The PDK used here is ASAP7 with modified .lib files: the timing, capacitance and power values were changed, while the .lef, .gds and wire RC files are unchanged. All results below are for the modified .lib, and differ from what the original PDK gives.

--- src/rtl/ad7760_seq_ctrl_pkg.sv ---
// rtl/ad7760_seq_ctrl_pkg.sv - shared types and constants for the AD7760 sequencer
package ad7760_seq_ctrl_pkg;

  typedef enum logic [3:0] {
    ST_IDLE    = 4'd0,
    ST_RST_LO  = 4'd1,
    ST_RST_HI  = 4'd2,
    ST_WR_ADDR = 4'd3,
    ST_GAP_A   = 4'd4,
    ST_WR_VAL  = 4'd5,
    ST_GAP_V   = 4'd6,
    ST_SETTLE  = 4'd7,
    ST_CAPTURE = 4'd8
  } state_e;

  localparam int TMR_W = 16;

  localparam logic [15:0] CTRL1_ADDR = 16'h0001;
  localparam logic [15:0] CTRL2_ADDR = 16'h0002;
  localparam logic [15:0] CTRL1_VAL  = 16'h0000;
  localparam logic [15:0] CTRL2_VAL  = 16'h0022;

endpackage

--- src/rtl/ad7760_seq_ctrl_if.sv ---
// rtl/ad7760_seq_ctrl_if.sv - ADC parallel bus and sample stream bundle
interface ad7760_seq_ctrl_if #(
  parameter int DW = 16
);
  logic          drdy_n;
  logic [DW-1:0] adc_din;
  logic [DW-1:0] adc_dout;
  logic          adc_doe;
  logic          o_rest_n;
  logic          cs_n;
  logic          r_n_w;
  logic [DW-1:0] m_data;
  logic          m_valid;
  logic          m_ready;

  modport master (
    input  drdy_n, adc_din, m_ready,
    output adc_dout, adc_doe, o_rest_n, cs_n, r_n_w, m_data, m_valid
  );

  modport slave (
    output drdy_n, adc_din, m_ready,
    input  adc_dout, adc_doe, o_rest_n, cs_n, r_n_w, m_data, m_valid
  );
endinterface

--- src/rtl/ad7760_seq_ctrl_drdy_sync_edge.sv ---
// rtl/ad7760_seq_ctrl_drdy_sync_edge.sv - drdy_n synchroniser with registered falling-edge pulse
module drdy_sync_edge (
  input  logic clk_i,
  input  logic rst_i,
  input  logic drdy_n_i,
  output logic fall_o
);
  logic s1_q, s2_q, s3_q, fall_q;

  // Sync stages reset high (drdy idle) so release never fakes an edge.
  always_ff @(posedge clk_i or posedge rst_i) begin
    if (rst_i) begin
      s1_q   <= 1'b1;
      s2_q   <= 1'b1;
      s3_q   <= 1'b1;
      fall_q <= 1'b0;
    end else begin
      s1_q   <= drdy_n_i;
      s2_q   <= s1_q;
      s3_q   <= s2_q;
      fall_q <= s3_q & ~s2_q;
    end
  end

  assign fall_o = fall_q;
endmodule

--- src/rtl/ad7760_seq_ctrl.sv ---
// rtl/ad7760_seq_ctrl.sv - AD7760 reset, register-write and sample-capture sequencer (MCLK domain)
module ad7760_seq_ctrl
  import ad7760_seq_ctrl_pkg::*;
#(
  parameter int DW         = 16,
  parameter int NUM_CFG    = 2,
  parameter int RST_LO_CYC = 2,
  parameter int RST_HI_CYC = 3,
  parameter int WR_CYC     = 8,
  parameter int GAP_CYC    = 8,
  parameter int SETTLE_CYC = 6
) (
  input  logic              mclk,
  input  logic              i_rest,
  input  logic              command,
  ad7760_seq_ctrl_if.master bus,
  output logic [3:0]        cfg_idx,
  input  logic [2*DW-1:0]   cfg_word,
  output logic [7:0]        ovf_cnt,
  output logic              cfg_done,
  output logic              busy
);

  state_e           state_q, state_d;
  logic [TMR_W-1:0] tmr_q, tmr_d;
  logic [3:0]       cfg_idx_q, cfg_idx_d;
  logic             rest_n_q, rest_n_d;
  logic             cs_n_q, cs_n_d;
  logic             r_n_w_q, r_n_w_d;
  logic             doe_q, doe_d;
  logic [DW-1:0]    dout_q, dout_d;
  logic [DW-1:0]    m_data_q, m_data_d;
  logic             m_valid_q, m_valid_d;
  logic [7:0]       ovf_q, ovf_d;
  logic             drdy_fall, capture, tmr_zero, last_cfg;

  function automatic logic [TMR_W-1:0] load_of(state_e s);
    case (s)
      ST_RST_LO:           load_of = TMR_W'(RST_LO_CYC - 1);
      ST_RST_HI:           load_of = TMR_W'(RST_HI_CYC - 1);
      ST_WR_ADDR, ST_WR_VAL: load_of = TMR_W'(WR_CYC - 1);
      ST_GAP_A, ST_GAP_V:  load_of = TMR_W'(GAP_CYC - 1);
      ST_SETTLE:           load_of = TMR_W'(SETTLE_CYC - 1);
      default:             load_of = '0;
    endcase
  endfunction

  drdy_sync_edge u_drdy (
    .clk_i    (mclk),
    .rst_i    (i_rest),
    .drdy_n_i (bus.drdy_n),
    .fall_o   (drdy_fall)
  );

  assign tmr_zero = (tmr_q == '0);
  assign last_cfg = (cfg_idx_q == 4'(NUM_CFG - 1));
  assign capture  = drdy_fall && (state_q == ST_CAPTURE);

  always_ff @(posedge mclk or posedge i_rest) begin
    if (i_rest) begin
      state_q   <= ST_IDLE;
      tmr_q     <= '0;
      cfg_idx_q <= '0;
      rest_n_q  <= 1'b1;
      cs_n_q    <= 1'b1;
      r_n_w_q   <= 1'b1;
      doe_q     <= 1'b0;
      dout_q    <= '0;
      m_data_q  <= '0;
      m_valid_q <= 1'b0;
      ovf_q     <= '0;
    end else begin
      state_q   <= state_d;
      tmr_q     <= tmr_d;
      cfg_idx_q <= cfg_idx_d;
      rest_n_q  <= rest_n_d;
      cs_n_q    <= cs_n_d;
      r_n_w_q   <= r_n_w_d;
      doe_q     <= doe_d;
      dout_q    <= dout_d;
      m_data_q  <= m_data_d;
      m_valid_q <= m_valid_d;
      ovf_q     <= ovf_d;
    end
  end

  // Command is only sampled at IDLE, SETTLE exit and in CAPTURE; config writes always finish.
  always_comb begin
    state_d   = state_q;
    cfg_idx_d = cfg_idx_q;
    case (state_q)
      ST_IDLE:    if (command) state_d = ST_RST_LO;
      ST_RST_LO:  if (tmr_zero) state_d = ST_RST_HI;
      ST_RST_HI: begin
        cfg_idx_d = '0;
        if (tmr_zero) state_d = ST_WR_ADDR;
      end
      ST_WR_ADDR: if (tmr_zero) state_d = ST_GAP_A;
      ST_GAP_A:   if (tmr_zero) state_d = ST_WR_VAL;
      ST_WR_VAL:  if (tmr_zero) state_d = ST_GAP_V;
      ST_GAP_V: begin
        if (tmr_zero) begin
          if (last_cfg) begin
            state_d = ST_SETTLE;
          end else begin
            cfg_idx_d = cfg_idx_q + 4'd1;
            state_d   = ST_WR_ADDR;
          end
        end
      end
      ST_SETTLE:  if (tmr_zero) state_d = command ? ST_CAPTURE : ST_IDLE;
      ST_CAPTURE: if (!command) state_d = ST_IDLE;
      default:    state_d = ST_IDLE;
    endcase

    if (state_d != state_q) tmr_d = load_of(state_d);
    else if (!tmr_zero)     tmr_d = tmr_q - 1'b1;
    else                    tmr_d = tmr_q;
  end

  // Bus outputs are decoded from the next state so the registered pins line up with state_q.
  always_comb begin
    rest_n_d = 1'b1;
    cs_n_d   = 1'b1;
    r_n_w_d  = 1'b1;
    doe_d    = 1'b0;
    dout_d   = '0;
    case (state_d)
      ST_RST_LO: rest_n_d = 1'b0;
      ST_WR_ADDR: begin
        cs_n_d = 1'b0;
        doe_d  = 1'b1;
        dout_d = cfg_word[2*DW-1:DW];
      end
      ST_WR_VAL: begin
        cs_n_d = 1'b0;
        doe_d  = 1'b1;
        dout_d = cfg_word[DW-1:0];
      end
      ST_CAPTURE: begin
        cs_n_d  = 1'b0;
        r_n_w_d = 1'b0;
      end
      default: ;
    endcase
  end

  always_comb begin
    m_data_d  = m_data_q;
    m_valid_d = m_valid_q;
    ovf_d     = ovf_q;
    if (capture) begin
      if (!m_valid_q || bus.m_ready) begin
        m_data_d  = bus.adc_din;
        m_valid_d = 1'b1;
      end else if (ovf_q != 8'hFF) begin
        ovf_d = ovf_q + 8'd1;
      end
    end else if (m_valid_q && bus.m_ready) begin
      m_valid_d = 1'b0;
    end
  end

  // cfg_idx leads by one cycle so the external table lookup is ready for the dout register.
  assign cfg_idx      = cfg_idx_d;
  assign bus.o_rest_n = rest_n_q;
  assign bus.cs_n     = cs_n_q;
  assign bus.r_n_w    = r_n_w_q;
  assign bus.adc_doe  = doe_q;
  assign bus.adc_dout = dout_q;
  assign bus.m_data   = m_data_q;
  assign bus.m_valid  = m_valid_q;
  assign ovf_cnt      = ovf_q;
  assign cfg_done     = (state_q == ST_CAPTURE);
  assign busy         = (state_q != ST_IDLE);

endmodule

--- src/flat_wrapper.sv ---
// flat-port wrapper written by rule: the top's interface ports become plain ports
module ad7760_seq_ctrl_flat import ad7760_seq_ctrl_pkg::*;
#(
  parameter int DW         = 16,
  parameter int NUM_CFG    = 2,
  parameter int RST_LO_CYC = 2,
  parameter int RST_HI_CYC = 3,
  parameter int WR_CYC     = 8,
  parameter int GAP_CYC    = 8,
  parameter int SETTLE_CYC = 6
)
  (mclk, i_rest, command, cfg_idx, cfg_word, ovf_cnt, cfg_done, busy, bus_drdy_n, bus_adc_din, bus_m_ready, bus_adc_dout, bus_adc_doe, bus_o_rest_n, bus_cs_n, bus_r_n_w, bus_m_data, bus_m_valid);
  ad7760_seq_ctrl_if #(.DW(DW)) bus_i ();
  input  logic mclk;
  input  logic i_rest;
  input  logic command;
  output logic [3:0] cfg_idx;
  input  logic [2*DW-1:0] cfg_word;
  output logic [7:0] ovf_cnt;
  output logic cfg_done;
  output logic busy;
  input wire logic [$bits(bus_i.drdy_n)-1:0] bus_drdy_n;
  input wire logic [$bits(bus_i.adc_din)-1:0] bus_adc_din;
  input wire logic [$bits(bus_i.m_ready)-1:0] bus_m_ready;
  output wire logic [$bits(bus_i.adc_dout)-1:0] bus_adc_dout;
  output wire logic [$bits(bus_i.adc_doe)-1:0] bus_adc_doe;
  output wire logic [$bits(bus_i.o_rest_n)-1:0] bus_o_rest_n;
  output wire logic [$bits(bus_i.cs_n)-1:0] bus_cs_n;
  output wire logic [$bits(bus_i.r_n_w)-1:0] bus_r_n_w;
  output wire logic [$bits(bus_i.m_data)-1:0] bus_m_data;
  output wire logic [$bits(bus_i.m_valid)-1:0] bus_m_valid;
  assign bus_i.drdy_n = bus_drdy_n;
  assign bus_i.adc_din = bus_adc_din;
  assign bus_i.m_ready = bus_m_ready;
  assign bus_adc_dout = bus_i.adc_dout;
  assign bus_adc_doe = bus_i.adc_doe;
  assign bus_o_rest_n = bus_i.o_rest_n;
  assign bus_cs_n = bus_i.cs_n;
  assign bus_r_n_w = bus_i.r_n_w;
  assign bus_m_data = bus_i.m_data;
  assign bus_m_valid = bus_i.m_valid;
  ad7760_seq_ctrl #(.DW(DW), .NUM_CFG(NUM_CFG), .RST_LO_CYC(RST_LO_CYC), .RST_HI_CYC(RST_HI_CYC), .WR_CYC(WR_CYC), .GAP_CYC(GAP_CYC), .SETTLE_CYC(SETTLE_CYC)) u_core (.mclk(mclk), .i_rest(i_rest), .command(command), .bus(bus_i), .cfg_idx(cfg_idx), .cfg_word(cfg_word), .ovf_cnt(ovf_cnt), .cfg_done(cfg_done), .busy(busy));
endmodule
--- config.mk ---
export PLATFORM = asap7
export DESIGN_NAME = ad7760_seq_ctrl_flat
export DESIGN_NICKNAME = d
export VERILOG_FILES = /design/src/rtl/ad7760_seq_ctrl_pkg.sv /design/src/rtl/ad7760_seq_ctrl_if.sv /design/src/rtl/ad7760_seq_ctrl_drdy_sync_edge.sv /design/src/rtl/ad7760_seq_ctrl.sv /design/src/flat_wrapper.sv
export SDC_FILE = /design/constraint.sdc
export NUM_CORES = 1
export LEC_CHECK = 0
export BUFFER_PORTS_ARGS = -buffer_cell BUFx2_ASAP7_75t_R
export CORE_MARGIN = 0.75
export CORE_UTILIZATION = 40
export CORNER = TC
export DETAILED_ROUTE_END_ITERATION = 16
export PLACE_DENSITY_LB_ADDON = 0.15
export SYNTH_ARGS = -nofsm -noshare
export SYNTH_HDL_FRONTEND = slang
export SYNTH_SLANG_ARGS = --single-unit
export TC_NLDM_LIB_FILES = /design/modified/asap7sc7p5t_AO_RVT_TT_nldm_211120.lib /design/modified/asap7sc7p5t_INVBUF_RVT_TT_nldm_220122.lib /design/modified/asap7sc7p5t_OA_RVT_TT_nldm_211120.lib /design/modified/asap7sc7p5t_SIMPLE_RVT_TT_nldm_211120.lib /design/modified/asap7sc7p5t_SEQ_RVT_TT_nldm_220123.lib
export TNS_END_PERCENT = 50
--- constraint.sdc ---
# times in ps, capacitances in fF
create_clock -name mclk -period 240 [get_ports mclk]
set_input_delay 12 -clock mclk [delete_from_list [all_inputs] [get_ports mclk]]
set_output_delay 12 -clock mclk [all_outputs]
set_load 2 [all_outputs]
--- asap7_excerpts/config.mk ---
# From asap7/config.mk (excerpt)
# A value set with ?= is a default, which the design's own settings replace.
export DONT_USE_CELLS          = *x1p*_ASAP7* *xp*_ASAP7*
export DONT_USE_CELLS          += SDF* ICG*
export IO_PLACER_H             ?= M4
export IO_PLACER_V             ?= M5
export MIN_ROUTING_LAYER       ?= M2
export MIN_CLK_ROUTING_LAYER   ?= M4
export MAX_ROUTING_LAYER       ?= M7
--- asap7_excerpts/tech.lef ---
# From asap7/lef/asap7_tech_1x_201209.lef (excerpt)
LAYER M2
  TYPE ROUTING ;
  DIRECTION HORIZONTAL ;
  WIDTH 0.018 ;
  PITCH 0.045 0.036 ;
END M2
LAYER M3
  TYPE ROUTING ;
  DIRECTION VERTICAL ;
  PITCH 0.036 ;
  WIDTH 0.018 ;
END M3
LAYER M4
  TYPE ROUTING ;
  DIRECTION HORIZONTAL ;
  PITCH 0.048 ;
  WIDTH 0.024 ;
END M4
LAYER M5
  TYPE ROUTING ;
  DIRECTION VERTICAL ;
  PITCH 0.048 ;
  WIDTH 0.024 ;
END M5
LAYER M6
  TYPE ROUTING ;
  DIRECTION HORIZONTAL ;
  PITCH 0.064 ;
  WIDTH 0.032 ;
END M6
LAYER M7
  TYPE ROUTING ;
  DIRECTION VERTICAL ;
  PITCH 0.064 ;
  WIDTH 0.032 ;
  TYPE ROUTING ;
  DIRECTION VERTICAL ;
END M7
# From asap7/lef/asap7sc7p5t_28_R_1x_220121a.lef (excerpt)
SITE asap7sc7p5t
  CLASS CORE ;
  SIZE 0.054 BY 0.270 ;
END asap7sc7p5t
--- asap7_excerpts/setRC.tcl ---
# From asap7/setRC.tcl (excerpt)
# kohm/um and fF/um, for estimates until the routed wires are extracted.
set_layer_rc -layer M2 -resistance 4.62311E-02 -capacitance 1.84542E-01
set_layer_rc -layer M3 -resistance 3.63251E-02 -capacitance 1.53955E-01
set_layer_rc -layer M4 -resistance 2.03083E-02 -capacitance 1.89434E-01
set_layer_rc -layer M5 -resistance 1.93005E-02 -capacitance 1.71593E-01
set_layer_rc -layer M6 -resistance 1.18619E-02 -capacitance 1.76146E-01
set_layer_rc -layer M7 -resistance 1.25311E-02 -capacitance 1.47030E-01
set_wire_rc -signal -resistance 3.23151E-02 -capacitance 1.73323E-01
set_wire_rc -clock -resistance 5.13971E-02 -capacitance 1.44549E-01
--- asap7_excerpts/modified/cells.lib ---
/* modified .lib: these are not the original PDK's values */
/* An excerpt, not the whole library; the values are the modified ones that the flow read. Cells:
   for some kinds of gate, the type with the most instances after synthesis of the first run. Some
   cells of the worst setup path after synthesis of the first run are included. Delay tables are
   given for some arcs of that path, cut to the rows and columns near its slews and loads. Where
   several tables fit an arc's edges, the slowest sets its delay; tables that set no delay on this
   path are left out. The other tables are samples, cut to their first index points. Units and
   nominal conditions, the same in each file, are given once. Other cells, attributes and tables are
   omitted. */
/* /design/modified/asap7sc7p5t_AO_RVT_TT_nldm_211120.lib (modified) */
library (asap7sc7p5t_AO_RVT_TT_nldm_211120) {
  delay_model : table_lookup;
  capacitive_load_unit (1,ff);
  leakage_power_unit : "1pW";
  time_unit : "1ps";
  voltage_unit : "1V";
  nom_voltage : 0.7;
  lu_table_template (delay_template_7x7_x1) {
    variable_1 : input_net_transition;
    variable_2 : total_output_net_capacitance;
  }
  cell (AO21x1_ASAP7_75t_R) {
    area : 0.08748;
    leakage_power () {
      value : 152.88;
    }
    pin (Y) {
      direction : output;
      function : "(A1 * A2) + (B)";
      timing () {
        related_pin : "A2";
        timing_sense : positive_unate;
        timing_type : combinational;
        cell_rise (delay_template_7x7_x1) {
          index_1 ("5, 10, 20");
          index_2 ("0.72, 1.44, 2.88");
          values ( \
            "11.9307, 14.2746, 18.5365", \
            "13.0137, 15.3529, 19.6176", \
            "15.0684, 17.399, 21.6821" \
          );
        }
      }
    }
    pin (A1) {
      direction : input;
      capacitance : 0.528224;
    }
    pin (A2) {
      direction : input;
      capacitance : 0.541519;
    }
    pin (B) {
      direction : input;
      capacitance : 0.5422;
    }
  }
}
/* /design/modified/asap7sc7p5t_INVBUF_RVT_TT_nldm_220122.lib (modified) */
library (asap7sc7p5t_INVBUF_RVT_TT_nldm_211120) {
  lu_table_template (delay_template_7x7_x1) {
    variable_1 : input_net_transition;
    variable_2 : total_output_net_capacitance;
  }
  power_lut_template (power_template_7x7_x1) {
    variable_1 : input_transition_time;
    variable_2 : total_output_net_capacitance;
  }
  cell (BUFx2_ASAP7_75t_R) {
    area : 0.0729;
    leakage_power () {
      value : 167.804;
    }
    pin (Y) {
      direction : output;
      function : "A";
    }
    pin (A) {
      direction : input;
      capacitance : 0.470166;
    }
  }
  cell (BUFx3_ASAP7_75t_R) {
    area : 0.08748;
    pin (Y) {
      direction : output;
      function : "A";
      timing () {
        related_pin : "A";
        timing_sense : positive_unate;
        timing_type : combinational;
        cell_rise (delay_template_7x7_x1) {
          index_1 ("10, 20, 40");
          index_2 ("2.88, 5.76, 11.52");
          values ( \
            "14.2373, 17.3169, 23.0728", \
            "16.6225, 19.6815, 25.3757", \
            "20.4904, 23.6005, 29.3664" \
          );
        }
      }
    }
    pin (A) {
      direction : input;
      capacitance : 0.554039;
    }
  }
  cell (INVx1_ASAP7_75t_R) {
    area : 0.04374;
    leakage_power () {
      value : 45.5313;
    }
    pin (Y) {
      direction : output;
      function : "!A";
      timing () {
        related_pin : "A";
        timing_sense : negative_unate;
        timing_type : combinational;
        cell_rise (delay_template_7x7_x1) {
          index_1 ("5, 10");
          index_2 ("0.72, 1.44");
          values ( \
            "4.48965, 6.39681", \
            "5.65458, 7.55034" \
          );
        }
      }
      internal_power () {
        related_pin : "A";
        rise_power (power_template_7x7_x1) {
          index_1 ("5, 10, 20");
          index_2 ("0.72, 1.44, 2.88");
          values ( \
            "0.105771, 0.108539, 0.110408", \
            "0.101126, 0.103737, 0.104537", \
            "0.0994975, 0.101148, 0.104429" \
          );
        }
      }
    }
    pin (A) {
      direction : input;
      capacitance : 0.638526;
    }
  }
}
/* /design/modified/asap7sc7p5t_OA_RVT_TT_nldm_211120.lib (modified) */
library (asap7sc7p5t_OA_RVT_TT_nldm_211120) {
  lu_table_template (delay_template_7x7_x1) {
    variable_1 : input_net_transition;
    variable_2 : total_output_net_capacitance;
  }
  power_lut_template (power_template_7x7_x1) {
    variable_1 : input_transition_time;
    variable_2 : total_output_net_capacitance;
  }
  cell (OA211x2_ASAP7_75t_R) {
    area : 0.11664;
    pin (Y) {
      direction : output;
      function : "(A1 * B * C) + (A2 * B * C)";
      timing () {
        related_pin : "C";
        timing_sense : positive_unate;
        timing_type : combinational;
        when : "(A1 * !A2 * B)";
        cell_rise (delay_template_7x7_x1) {
          index_1 ("5, 10, 20");
          index_2 ("1.44, 2.88, 5.76");
          values ( \
            "20.4328, 23.5412, 28.7237", \
            "21.2237, 24.3389, 29.5275", \
            "22.6188, 25.7272, 30.9144" \
          );
        }
      }
    }
    pin (A1) {
      direction : input;
      capacitance : 0.356307;
    }
    pin (A2) {
      direction : input;
      capacitance : 0.377343;
    }
    pin (B) {
      direction : input;
      capacitance : 0.287483;
    }
    pin (C) {
      direction : input;
      capacitance : 0.295251;
    }
  }
  cell (OA21x2_ASAP7_75t_R) {
    area : 0.10206;
    leakage_power () {
      value : 174.266;
    }
    pin (Y) {
      direction : output;
      function : "(A1 * B) + (A2 * B)";
      internal_power () {
        related_pin : "B";
        when : "(!A1 * A2)";
        rise_power (power_template_7x7_x1) {
          index_1 ("5, 10");
          index_2 ("1.44, 2.88");
          values ( \
            "0.169916, 0.178127", \
            "0.166293, 0.174257" \
          );
        }
      }
    }
    pin (A1) {
      direction : input;
      capacitance : 0.404919;
    }
    pin (A2) {
      direction : input;
      capacitance : 0.42697;
    }
    pin (B) {
      direction : input;
      capacitance : 0.418037;
    }
  }
}
/* /design/modified/asap7sc7p5t_SIMPLE_RVT_TT_nldm_211120.lib (modified) */
library (asap7sc7p5t_SIMPLE_RVT_TT_nldm_211120) {
  lu_table_template (delay_template_7x7_x1) {
    variable_1 : input_net_transition;
    variable_2 : total_output_net_capacitance;
  }
  cell (AND2x4_ASAP7_75t_R) {
    area : 0.1458;
    pin (Y) {
      direction : output;
      function : "(A * B)";
      timing () {
        related_pin : "A";
        timing_sense : positive_unate;
        timing_type : combinational;
        cell_rise (delay_template_7x7_x1) {
          index_1 ("5, 10, 20, 40");
          index_2 ("2.88, 5.76, 11.52");
          values ( \
            "15.4396, 18.3499, 23.4336", \
            "16.4206, 19.3368, 24.4204", \
            "18.2571, 21.1617, 26.2519", \
            "21.2811, 24.2772, 29.4173" \
          );
        }
      }
    }
    pin (A) {
      direction : input;
      capacitance : 0.869397;
    }
    pin (B) {
      direction : input;
      capacitance : 0.838454;
    }
  }
  cell (AND3x1_ASAP7_75t_R) {
    area : 0.08748;
    leakage_power () {
      value : 113.859;
    }
    pin (Y) {
      direction : output;
      function : "(A * B * C)";
    }
    pin (A) {
      direction : input;
      capacitance : 0.501292;
    }
    pin (B) {
      direction : input;
      capacitance : 0.470063;
    }
    pin (C) {
      direction : input;
      capacitance : 0.469446;
    }
  }
  cell (AND4x1_ASAP7_75t_R) {
    area : 0.10206;
    pin (Y) {
      direction : output;
      function : "(A * B * C * D)";
      timing () {
        related_pin : "B";
        timing_sense : positive_unate;
        timing_type : combinational;
        cell_rise (delay_template_7x7_x1) {
          index_1 ("5, 10");
          index_2 ("0.72, 1.44, 2.88");
          values ( \
            "22.6789, 26.0634, 31.7143", \
            "23.5422, 26.9077, 32.563" \
          );
        }
      }
    }
    pin (A) {
      direction : input;
      capacitance : 0.505427;
    }
    pin (B) {
      direction : input;
      capacitance : 0.469643;
    }
    pin (C) {
      direction : input;
      capacitance : 0.466908;
    }
    pin (D) {
      direction : input;
      capacitance : 0.482612;
    }
  }
  cell (AND4x2_ASAP7_75t_R) {
    area : 0.11664;
    pin (Y) {
      direction : output;
      function : "(A * B * C * D)";
      timing () {
        related_pin : "A";
        timing_sense : positive_unate;
        timing_type : combinational;
        cell_rise (delay_template_7x7_x1) {
          index_1 ("20, 40");
          index_2 ("2.88, 5.76");
          values ( \
            "33.2814, 39.4892", \
            "38.0132, 44.2049" \
          );
        }
      }
    }
    pin (A) {
      direction : input;
      capacitance : 0.504987;
    }
    pin (B) {
      direction : input;
      capacitance : 0.468482;
    }
    pin (C) {
      direction : input;
      capacitance : 0.466381;
    }
    pin (D) {
      direction : input;
      capacitance : 0.480944;
    }
  }
  cell (NAND2x1_ASAP7_75t_R) {
    area : 0.08748;
    leakage_power () {
      value : 100.359;
    }
    pin (Y) {
      direction : output;
      function : "(!A) + (!B)";
      timing () {
        related_pin : "A";
        timing_sense : negative_unate;
        timing_type : combinational;
        cell_rise (delay_template_7x7_x1) {
          index_1 ("5, 10");
          index_2 ("0.72, 1.44");
          values ( \
            "7.99037, 10.2728", \
            "9.31123, 11.6686" \
          );
        }
      }
    }
    pin (A) {
      direction : input;
      capacitance : 0.683226;
    }
    pin (B) {
      direction : input;
      capacitance : 0.683328;
    }
  }
  cell (NOR2x1_ASAP7_75t_R) {
    area : 0.08748;
    leakage_power () {
      value : 100.117;
    }
    pin (Y) {
      direction : output;
      function : "(!A * !B)";
      timing () {
        related_pin : "A";
        timing_sense : negative_unate;
        timing_type : combinational;
        cell_rise (delay_template_7x7_x1) {
          index_1 ("5, 10");
          index_2 ("0.72, 1.44, 2.88");
          values ( \
            "9.02126, 11.7484, 17.1208", \
            "10.4828, 13.2314, 18.6318" \
          );
        }
      }
    }
    pin (A) {
      direction : input;
      capacitance : 0.710966;
    }
    pin (B) {
      direction : input;
      capacitance : 0.722198;
    }
  }
  cell (OR3x1_ASAP7_75t_R) {
    area : 0.08748;
    leakage_power () {
      value : 68.1627;
    }
    pin (Y) {
      direction : output;
      function : "(A) + (B) + (C)";
      timing () {
        related_pin : "A";
        timing_sense : positive_unate;
        timing_type : combinational;
        cell_rise (delay_template_7x7_x1) {
          index_1 ("5, 10");
          index_2 ("0.72, 1.44, 2.88");
          values ( \
            "8.24891, 10.1463, 13.752", \
            "9.28785, 11.1816, 14.7931" \
          );
        }
      }
    }
    pin (A) {
      direction : input;
      capacitance : 0.591509;
    }
    pin (B) {
      direction : input;
      capacitance : 0.553062;
    }
    pin (C) {
      direction : input;
      capacitance : 0.553348;
    }
  }
  cell (TIEHIx1_ASAP7_75t_R) {
    area : 0.04374;
    leakage_power () {
      value : 1.20126;
    }
    pin (H) {
      direction : output;
      function : "1";
    }
  }
  cell (XNOR2x2_ASAP7_75t_R) {
    area : 0.16038;
    leakage_power () {
      value : 295.671;
    }
    pin (Y) {
      direction : output;
      function : "(A * B) + (!A * !B)";
      timing () {
        related_pin : "A";
        timing_sense : positive_unate;
        timing_type : combinational;
        when : "B";
        cell_rise (delay_template_7x7_x1) {
          index_1 ("5, 10, 20");
          index_2 ("1.44, 2.88");
          values ( \
            "13.6299, 15.9301", \
            "14.3485, 16.6485", \
            "15.7478, 18.0401" \
          );
        }
      }
    }
    pin (A) {
      direction : input;
      capacitance : 0.826757;
    }
    pin (B) {
      direction : input;
      capacitance : 0.799296;
    }
  }
}
/* /design/modified/asap7sc7p5t_SEQ_RVT_TT_nldm_220123.lib (modified) */
library (asap7sc7p5t_SEQ_RVT_TT_nldm_220123) {
  lu_table_template (delay_template_7x7) {
    variable_1 : input_net_transition;
    variable_2 : total_output_net_capacitance;
  }
  power_lut_template (passive_power_template_7x1) {
    variable_1 : input_transition_time;
  }
  cell (DFFASRHQNx1_ASAP7_75t_R) {
    area : 0.37908;
    leakage_power () {
      value : 285.669;
    }
    pin (QN) {
      direction : output;
      function : "IQN";
      timing () {
        related_pin : "CLK";
        timing_sense : non_unate;
        timing_type : rising_edge;
        cell_rise (delay_template_7x7) {
          index_1 ("5, 10, 20");
          index_2 ("2.88, 5.76");
          values ( \
            "53.3013, 64.8691", \
            "54.7189, 66.2875", \
            "57.477, 69.0415" \
          );
        }
      }
    }
    pin (CLK) {
      direction : input;
      capacitance : 0.398093;
      internal_power () {
        when : "(!D * !RESETN * !SETN * !QN)";
        rise_power (passive_power_template_7x1) {
          index_1 ("5, 10");
          values ( \
            "0.242983, 0.240338" \
          );
        }
      }
    }
    pin (D) {
      direction : input;
      capacitance : 0.483044;
    }
    pin (RESETN) {
      direction : input;
      capacitance : 0.636219;
    }
    pin (SETN) {
      direction : input;
      capacitance : 0.928327;
    }
    ff (IQN,IQNN) {
      clear : "!SETN";
      clocked_on : "CLK";
      next_state : "!D";
      preset : "!RESETN";
    }
  }
}
The following results are with the modified .lib, not the original.
After elaboration in Yosys (flattened, before gate mapping). Cells that the tools add are included.

Flip-flop bits (word level): 73. Output and inout bits: 51.

$add $sub $neg: 3. Eq/ne operators: 21. Muxes and demuxes: 26. Bitwise operators: 3. Reduce and logical (&&, ||, !) cells: 14.

Operator list (number): 4-bit 2-to-1 mux (12); 4-bit one-hot mux with 9 select lines (1); 4-bit by 3-bit equality test with 1-bit output (second input constant) (8); 16-bit 2-to-1 mux (2); 16-bit one-hot mux with 2 select lines (1); 4-bit by 2-bit equality test with 1-bit output (second input constant) (4); 16-bit zero test (1); 16-bit by 1-bit subtractor with 16-bit output (second input constant) (1); 4-bit by 1-bit equality test with 1-bit output (second input constant) (3); 3-bit one-hot mux with 4 select lines (1); 8-bit by 1-bit adder with 8-bit output (second input constant) (1); 4-bit equality test (second input constant) (2); 8-bit != test (second input constant) (1); 4-bit one-hot mux with 2 select lines (1); 1-bit 2-to-1 mux (7); 4-bit by 1-bit adder with 4-bit output (second input constant) (1); 4-bit zero test (1); 2-bit != test (second input constant) (2); 4-bit != test (1); 2-bit AND reduction (2); 4-bit nonzero test (1); 4-bit OR reduction (1); 3-bit 2-to-1 mux (1); 3-bit AND reduction (1); 8 further kinds (10).

Longest topological paths before layout. Gate-level depths: netlist of the first run.

Word-level depth: 8. Gate-level depth with buffers: 10. Mapped depth without buffers: 6.

Hierarchy. A second synthesis of the first run with hierarchy kept.

Cell total of the unflattened synthesis: 382. Area, all modules: 55.083 µm².

Modules (own cells, without submodules): ad7760_seq_ctrl (times used 1, cells an instance 372, area each 53.159 µm², sequential area each 26.157 µm²); drdy_sync_edge (times used 1, cells an instance 10, area each 1.925 µm², sequential area each 1.516 µm²).

Worst setup path before layout of the first run. OpenSTA, ideal clock, no wires.

Path type: register to register. From: register u_core.tmr_q[0]. To: register u_core.dout_q[10], in the netlist u_core.bus.adc_dout[10]. Library setup time: 15.1 ps. Arrival: 224.6 ps. Data required time: 224.9 ps. Setup slack: 0.3 ps. Stages on the path, launching flop included: 10. Clock period less this slack: 239.7 ps. Path through: DFFASRHQNx1 AND4x2 AND2x4 AO21x1 OA211x2 BUFx6f AND4x1 BUFx3 BUFx4f AO22x2.

Cells in the longest elaborated chain, start to end: 5.

RTL lines: start: declaration (line ad7760_seq_ctrl.sv:25) `logic [TMR_W-1:0] tmr_q, tmr_d;`; start signal: assignment (line ad7760_seq_ctrl.sv:74) `tmr_q <= tmr_d;`; 16-bit zero test * (line ad7760_seq_ctrl.sv:55) `assign tmr_zero = (tmr_q == '0);`; 4-bit 2-to-1 mux, or another cell as far along (line ad7760_seq_ctrl.sv:111) `ST_SETTLE: if (tmr_zero) state_d = command ? ST_CAPTURE : ST_IDLE;`; 4-bit one-hot mux with 9 select lines * (line ad7760_seq_ctrl.sv:91) `case (state_q)`; named net u_core.state_d[2] (line ad7760_seq_ctrl.sv:24) `state_e state_q, state_d;`; 4-bit by 3-bit equality test with 1-bit output or 4-bit by 2-bit equality test with 1-bit output (tied branches) (line ad7760_seq_ctrl.sv:128) `case (state_d)`; 16-bit one-hot mux with 2 select lines * (line ad7760_seq_ctrl.sv:128); named net u_core.dout_d[10] (line ad7760_seq_ctrl.sv:31) `logic [DW-1:0] dout_q, dout_d;`; end signal: assignment (line ad7760_seq_ctrl.sv:80) `dout_q <= dout_d;`; end: declaration (line ad7760_seq_ctrl.sv:31).

Mark *: on every way through the listed nets, which the timed path passes. The rest lies on a longest branch. A chain may end at the register's enable or synchronous reset.

Worst setup path after layout of the first run.
From: register u_core.tmr_q[13]. To: output port cfg_idx[3].

Cells in the longest elaborated chain, start to end: 3.

RTL lines: 16-bit zero test (line ad7760_seq_ctrl.sv:55); 4-bit 2-to-1 mux (line ad7760_seq_ctrl.sv:102) `if (tmr_zero) begin`; 4-bit one-hot mux with 2 select lines (line ad7760_seq_ctrl.sv:91); end: declaration (line flat_wrapper.sv:17) `output logic [3:0] cfg_idx;`.

Every way passes these cells.

Use of the excerpt's cells after synthesis of the first run.
Instances and area: DFFASRHQNx1 (number 73, total area 27.673 µm²); INVx1 (number 60, total area 2.624 µm²); BUFx2 (number 32, total area 2.333 µm²); OA21x2 (number 31, total area 3.164 µm²); NAND2x1 (number 29, total area 2.537 µm²); XNOR2x2 (number 13, total area 2.085 µm²); AND3x1 (number 11, total area 0.962 µm²); AO21x1 (number 10, total area 0.875 µm²); NOR2x1 (number 10, total area 0.875 µm²); OR3x1 (number 8, total area 0.700 µm²); AND4x1 (number 7, total area 0.714 µm²); AND2x4 (number 1, total area 0.146 µm²); AND4x2 (number 1, total area 0.117 µm²); OA211x2 (number 1, total area 0.117 µm²); BUFx3 (number 1, total area 0.087 µm²); TIEHIx1 (number 1, total area 0.044 µm²); types not in the excerpt (18) (number 65, total area 8.106 µm²); total (number 354, total area 53.159 µm²).

Worst setup path after synthesis of the first run, arc by arc. OpenSTA, ideal clock, no wires.

Path type: register to register. Clock arrival at the launching flip-flop: 0.0 ps.

Arc by arc: DFFASRHQNx1 (arc CLK -> QN, transitions rise -> rise, input transition 0.0 ps, fanout 5, load 3.28 fF, arc delay 53.5 ps); AND4x2 (arc A -> Y, transitions rise -> rise, input transition 35.0 ps, fanout 5, load 2.91 fF, arc delay 36.9 ps); AND2x4 (arc A -> Y, transitions rise -> rise, input transition 19.2 ps, fanout 9, load 4.99 fF, arc delay 20.2 ps); AO21x1 (arc A2 -> Y, transitions rise -> rise, input transition 13.1 ps, fanout 1, load 0.30 fF, arc delay 12.3 ps); OA211x2 (arc C -> Y, transitions rise -> rise, input transition 5.4 ps, fanout 1, load 1.06 fF, arc delay 19.7 ps); BUFx6f (arc A -> Y, transitions rise -> rise, input transition 9.5 ps, fanout 7, load 5.29 fF, arc delay 13.3 ps); AND4x1 (arc B -> Y, transitions rise -> rise, input transition 8.8 ps, fanout 1, load 0.55 fF, arc delay 22.6 ps); BUFx3 (arc A -> Y, transitions rise -> rise, input transition 10.8 ps, fanout 9, load 4.36 fF, arc delay 16.0 ps); BUFx4f (arc A -> Y, transitions rise -> rise, input transition 12.4 ps, fanout 10, load 5.19 fF, arc delay 15.8 ps); AO22x2 (arc B1 -> Y, transitions rise -> rise, input transition 11.3 ps, fanout 1, load 0.48 fF, arc delay 14.4 ps).

Arrival: 224.6 ps. Data required time: 224.9 ps. Setup slack: 0.3 ps.

The following results are with the modified .lib, not the original.
==> results.md, run 1 <==
* Status: finished, violations left
* Failing checks: setup timing
* DRT antenna net count at 0
* Die Wd at 13.0 um
* Reg-to-reg critical path endpoint: u_core.bus.adc_dout[1]$_DFF_PP0_
* P&R area growth vs syn at 43.6%
* Setup violators final at 2
* Num CTS Buffers at 9
* M3 routed WL at 523 um
* Final Hold Fails at 0
* Crit. End Element: primary output
* Yosys warning total at 1
* I/O pin cnt at 104
* Via/cell ratio at 5.69
* Worst Min Path Start: cfg_word[6]
* Sink Count at 73
* Post-Place Cells at 593
* GRT Util Overall at 8.41%
* Pwr dens at 7570 mW/mm2
* RSZ-0062 raised after global routing: true
* Hold EP: u_core.bus.adc_dout[6]$_DFF_PP0_
* First-pass GRT wire length at 1.80 mm
* Post-synthesis area per instance at 0.150 um2
* GRT overflow at 0
* Flop2flop setup slack at 8 ps
* Die height at 13.0 um
* Area of the core at 130 um2
* Leakage at 72.7 nW
* Wl on M2 at 425 um
* Root buffer selected by CTS: BUFx4
* Non-Filler Instances at 730
* RePlAce Congestion at 0.555
* CTS tree: built
* Worst path arrival time at 232 ps
* Reg clk slew, reported paths at 15 ps
* Final setup margin at -3.50 ps
* Drt first-iter violations at 81
* Seq/Total Area, Yosys at 52.1%
* Netlist cell types at 34
* Commonest non-fill, non-tap cell in the layout: BUFx2
* Cell Area, Synth at 53.2 um2
* Tcrit/Tclk final at 101%
* Clk buf depth at 2
* Worst hold path type: input pin to register
* Worst-case reg-to-reg path depth at 8
* Register area at 27.7 um2
* Initial Util at 40.8%
* Max Clock Freq at 4110 MHz
* Peak supply drop at 0.00357 V
* Remaining DRCs at 0
* Detailed Route WL at 1.10 mm
* Die ar. at 170 um2
* Max Clock Skew at 2.81 ps
* Min-Delay Path Depth at 4
* # nets final at 695
* Dpl hpwl at 739 um
* Clock period minus worst slack at 243 ps
* Worst-Skew Late Latency at 43 ps
* Antenna cells at 0
* Area of the multi-input gates at 20.1 um2
* Start of the worst register-to-register path: u_core.tmr_q[13]$_DFFE_PP0P_
* Fill cells at 696
* Worst Path Required at 228 ps
* Crit Path Category: register to primary output
* Vias at 4152
* Cells after synthesis at 354
* Total iterations of the first detailed-routing run at 3
* Largest net degree at the start of global routing at 33
* Least-Margin Pin Slew at 58.5 ps
* Vias in the first global route at 3952
* IO Port Bufs at 103
* Routed wire per std cell at 1.51 um
* Row cnt at 42
* Worst setup SP type: register
* Max transition margin at 81.7%
* Top Layer Used: M5
* Commonest non-fill, non-tap cells in the layout: BUFx2, DFFASRHQNx1, TIEHIx1
* Maximum fanout along the worst path at 3
* H-tree Lvls at 3
* FF+latch count, synth at 73
* Share of layout cells above drive strength 1 at 51.9%
* Slew Viols, Final at 0
* WL M4 at 107 um
* Max_cap viols at 0
* Final Util at 58.5%
-- registers in the layout (all words and copies together) (netlist names) --
signal	count
u_core.u_drdy.fall_o	1
u_core.u_drdy.s3_q	1
u_core.bus.o_rest_n	1
u_core.bus.m_valid	1
u_core.state_q	4
u_core.bus.cs_n	1
u_core.bus.adc_doe	1
u_core.ovf_cnt	8
u_core.bus.adc_dout	16
u_core.bus.m_data	16
u_core.tmr_q	16
u_core.bus.r_n_w	1
u_core.cfg_idx_q	4
u_core.u_drdy.s2_q	1
u_core.u_drdy.s1_q	1
-- worst max-delay path by stage --
stage | slack [ps] | start | endpoint | cells after the start
global route | -14 | u_core.tmr_q[13]$_DFFE_PP0P_ | cfg_idx[3] | 8
finish | -3 | u_core.tmr_q[13]$_DFFE_PP0P_ | cfg_idx[3] | 8
global placement | 14 | u_core.tmr_q[5]$_DFFE_PP0P_ | u_core.bus.cs_n$_DFF_PP1_ | 6
detailed placement | 10 | u_core.tmr_q[5]$_DFFE_PP0P_ | u_core.bus.cs_n$_DFF_PP1_ | 6
CTS | -6 | u_core.tmr_q[3]$_DFFE_PP0P_ | cfg_idx[2] | 8
floorplan | 0.3 | u_core.tmr_q[0]$_DFFE_PP0P_ | u_core.bus.adc_dout[10]$_DFF_PP0_ | 9
-- power breakdown --
group / switching [mW] / internal (mW)
logic: 0.0338 / 0.0561
registers: 0.00458 / 0.230
clock network: 0.106 / 0.147
total: 0.144 / 0.433
-- cells by family (layout without fill, tap and decap cells) --
logic type                count (synthesis)  count (layout)  synth area share (%)
AOI/OAI and AO/OA                        74              74                  16.2
xor gates and xnor gates                 13              13                  3.92
buffers and inverters                    97             317                  10.5
DFF                                      73              73                  52.1
other                                     1              73                0.0823
and+or+nand+nor                          96              96                  17.2
-- final cells by class --
class                   count  area share [%]
clock buffers              13            2.04
clock inverters             2           0.153
inverters                  60            3.44
multi-input cells         183            26.3
flip-flops and latches     73            36.3
well taps                  84            3.21
tie cells                  73            4.18
repair buffers            242            24.4
-- Yosys cell counts (all sizes together) --
master / instances / area, um2
INV: 60 / 2.62
XNOR2: 13 / 2.08
DFFASRHQN: 73 / 27.7
NOR3: 2 / 0.452
TIEHI: 1 / 0.0437
BUF: 37 / 2.97
AO31: 2 / 0.467
NAND2: 29 / 2.54
AOI21: 6 / 0.700
AND4: 8 / 0.831
AND3: 11 / 0.962
OAI21: 4 / 0.467
AO22: 17 / 2.36
OR4: 6 / 0.612
AO21: 10 / 0.875
OR3: 8 / 0.700
OA22: 1 / 0.146
AOI211: 1 / 0.175
OA211: 1 / 0.117
AND5: 1 / 0.117
AOI22: 1 / 0.146
OR2: 7 / 0.612
AND2: 10 / 0.933
OA21: 31 / 3.16
OR5: 3 / 0.350
NOR2: 10 / 0.875
NAND3: 1 / 0.160
-- layer usage --
layer,GRT usage [%],up-vias
M1,-,1627
M2,18.9,2237
M3,16.4,230
M4,2.67,58
M5,3.60,0
M6,0,0
M7,0,-
-- timing repair --
| item | in CTS | in global routing |
|---|---|---|
| pin swaps | 8 | 7 |
| gates resized for setup | 8 | 4 |
| hold endpoints to repair | 42 | 1 |
| hold buffers | 105 | 1 |
| setup buffers | 9 | 7 |
| setup endpoints to repair | 3 | 23 |
-- worst max-delay path: stages, from the launching register on --
cell and delay (ps):
DFFASRHQNx1 53, AND4x1 31, AND2x4 18, NAND2x2 7, BUFx6f 12, OR4x1 22
AO21x1 14, OA21x2 19, BUFx6f 12
-- stage by stage --
stage / setup WS [ps] / setup TNS [ps] / hold slack [ps] / total power [mW] / instance area, um2
finish: -3.50 / -6.22 / 3.73 / 0.577 / 76.3
global route: -13.6 / -32.9 / 0.418 / 0.602 / 76.3
CTS: -6.42 / -13.1 / 1.60 / 0.584 / 75.3
detailed placement: 10.0 / 0 / 14.8 / 0.296 / 64.8
global placement: 13.6 / 0 / 14.8 / 0.296 / 64.8
floorplan: 0.296 / 0 / 3.49 / 0.272 / 56.3
(Power assumes the default switching activity.)
==> run 2: changes to the inputs <==
- MAX_ROUTING_LAYER: unset -> M5
The following results are with the modified .lib, not the original.
==> results.md, run 2 (synthesized netlist as in run 1, its figures left out) <==
* GRT Util Overall at 11.1% (+2.7 points)
* I/O pin cnt at 104 (unchanged)
* Flop2flop setup slack at 8 ps (about the same)
* Vias in the first global route at 3988 (+0.91%)
* Leakage at 71.1 nW (-2.2%)
* Final Util at 58.2% (-0.34 points)
* Setup violators final at 2 (unchanged)
* Clk buf depth at 2 (unchanged)
* Worst setup SP type: register
* Remaining DRCs at 0 (unchanged)
* Detailed Route WL at 1.10 mm (+0.36%)
* Root buffer selected by CTS: BUFx4
* Worst Path Required at 228 ps (about the same)
* Row cnt at 42 (unchanged)
* Top Usage Layer GRT: M2
* RePlAce Congestion at 0.579 (+4.3%)
* Setup WS pre-CTS at 8.41 ps (-1.63 ps)
* Fill cells at 703 (+1.0%)
* First-pass GRT wire length at 1.82 mm (+1.1%)
* Post-Place Cells at 593 (unchanged)
* Register area at 27.7 um2 (unchanged)
* Sink Count at 73 (unchanged)
* Non-Filler Instances at 730 (unchanged)
* Die height at 13.0 um (unchanged)
* P&R area growth vs syn at 42.7%
* Logic pwr share at 15.9% (+0.3 points)
* Via/cell ratio at 5.68 (-0.14%)
* Tcrit/Tclk final at 101% (-0.19 points)
* Routed wire per std cell at 1.51 um (+0.36%)
* RSZ-0062 raised after global routing: true
* Crit path top cell by count: BUFx6f
* WP buf/inv at 2 (unchanged)
* Status: finished, violations left
* Initial Util at 40.8% (unchanged)
* Max Clock Skew at 3.00 ps (+0.189 ps)
* Max transition margin at 81.8% (about the same)
* Max_cap viols at 0 (unchanged)
* Flop pwr share at 41.2% (+0.6 points)
* H-tree Lvls at 3 (unchanged)
* Peak supply drop at 0.00339 V (-5.1%)
* Max Clock Freq at 4110 MHz (+0.19%)
* Final Hold Fails at 0 (unchanged)
* Psw at 144 uW (-0.35%)
* Drt first-iter violations at 110 (+36%)
* Clock period minus worst slack at 243 ps (-0.455 ps)
* TNS Setup at -5.28 ps (+0.942 ps)
* Area of the multi-input gates at 20.0 um2 (-0.58%)
* GRT overflow at 0 (unchanged)
* DRT antenna net count at 0 (unchanged)
* Total Power at 570 uW (-1.3%)
* Crit path cell chain: AND4x1, AND2x4, NAND2x2, BUFx6f, OR4x1, AO21x1, OA21x2, BUFx6f
* Slew Viols, Final at 0 (unchanged)
* Placed instance area at 64.8 um2 (unchanged)
* Die ar. at 170 um2 (unchanged)
* GR Util M2 at 18.8% (-0.040 points)
* Die Wd at 13.0 um (unchanged)
* Worst path slowest cell: DFFASRHQNx1
* Sw Ratio at 25.2% (+0.23 points)
* Crit-path max cell delay at 53 ps (about the same)
* Maximum fanout along the worst path at 3 (unchanged)
* Dpl hpwl at 734 um (-0.70%)
* Pwr dens at 7510 mW/mm2 (-0.70%)
* Commonest non-fill, non-tap cells in the layout: BUFx2, DFFASRHQNx1, TIEHIx1
* IO Port Bufs at 103 (unchanged)
* Clock share of power at 42.9% (-0.9 points)
* Least-Margin Pin Slew at 58.2 ps (-0.260 ps)
* Crit. End Element: primary output
* Global routing usage on M3 at 16.9% (+0.52 points)
* Internal power at 426 uW (-1.6%)
* Commonest non-fill, non-tap cell in the layout: BUFx2
* CTS tree: built
* Design area at 75.9 um2 (-0.57%)
* Worst-Skew Late Latency at 43 ps (about the same)
* Area of the core at 130 um2 (unchanged)
* GRT M4 Usage at 2.43% (-0.24 points)
* # nets final at 694 (-0.14%)
* Vias at 4146 (-0.14%)
* Largest net degree at the start of global routing at 33 (unchanged)
* WHS at 3.63 ps (-0.107 ps)
* Total iterations of the first detailed-routing run at 4 (+1)
* Failing checks: setup timing
* Num CTS Buffers at 9 (unchanged)
* Worst path top cell family by delay: simple AND/OR/NAND/NOR gates
* Worst hold path type: input pin to register
* Final setup margin at -3.04 ps (+0.455 ps)
* Share of layout cells above drive strength 1 at 51.7% (-0.15 points)
* Reg clk slew, reported paths at 15 ps (about the same)
* Worst path arrival time at 231 ps (about the same)
* Antenna cells at 0 (unchanged)
* Crit Path Category: register to primary output
run 2: cell types whose count changed in the layout (fill, tap and decap cells not counted):
| cell | before | now |
|---|---|---|
| BUFx6f | 7 | 4 |
| AND3x4 | 1 | 0 |
| AND3x1 | 10 | 11 |
| BUFx2 | 207 | 211 |
| BUFx8 | 1 | 0 |
run 2: final timing paths:
kind	from	endpoint	cells after the start
max reg2reg	u_core.tmr_q[13]$_DFFE_PP0P_	u_core.bus.adc_dout[4]$_DFF_PP0_	8
min in group asynchronous	i_rest	u_core.bus.m_data[13]$_DFFE_PP0P_	5
min	bus_drdy_n	u_core.u_drdy.s1_q$_DFF_PP1_	4
max	u_core.tmr_q[13]$_DFFE_PP0P_	cfg_idx[3]	8
min reg2reg	u_core.u_drdy.s1_q$_DFF_PP1_	u_core.u_drdy.s2_q$_DFF_PP1_	1
max in group asynchronous	i_rest	u_core.bus.o_rest_n$_DFF_PP1_	5
run 2: repair_timing:
item / 4_1_cts / 5_1_grt
setup endpoints to repair: 3 / 22
hold buffers: 105 / 2
setup buffers: 10 / 4
gates resized for setup: 6 / 2
endpoints found under the hold margin: 42 / 2
pin swaps: 8 / 5
run 2: layout make-up:
type | count | area share (%)
tap | 84 | 3.23
tie | 73 | 4.21
timing repair buffer | 241 | 24.2
clock inverter | 2 | 0.154
clock buffer | 14 | 2.02
multi-input combinational | 183 | 26.3
inverter | 60 | 3.46
sequential | 73 | 36.5
run 2: power by group through the flow:
| stage | combinational (mW) | clock (mW) | sequential [mW] |
|---|---|---|---|
| after CTS | 0.0893 | 0.252 | 0.235 |
| after floorplan | 0.0325 | 0 | 0.239 |
| after global routing | 0.0958 | 0.267 | 0.235 |
| after global placement | 0.0560 | 0 | 0.240 |
| after detailed placement | 0.0559 | 0 | 0.240 |
| final | 0.0905 | 0.245 | 0.235 |
run 2: worst register-to-register path, stage delays in order, from the launching register on:
cell and delay [ps]:
DFFASRHQNx1 53, AND4x1 30, BUFx3 14, NAND2x1 10, OR4x1 28, NAND2x1 18, AND4x1 28, BUFx6f 17
AO22x1 19
run 2: layer usage:
layer  vias to the layer above  wire length [um]
M3                         232               533
M1                        1626                 -
M7                           -                 0
M4                          52               103
M5                           0                47
M2                        2236               419
M6                           0                 0
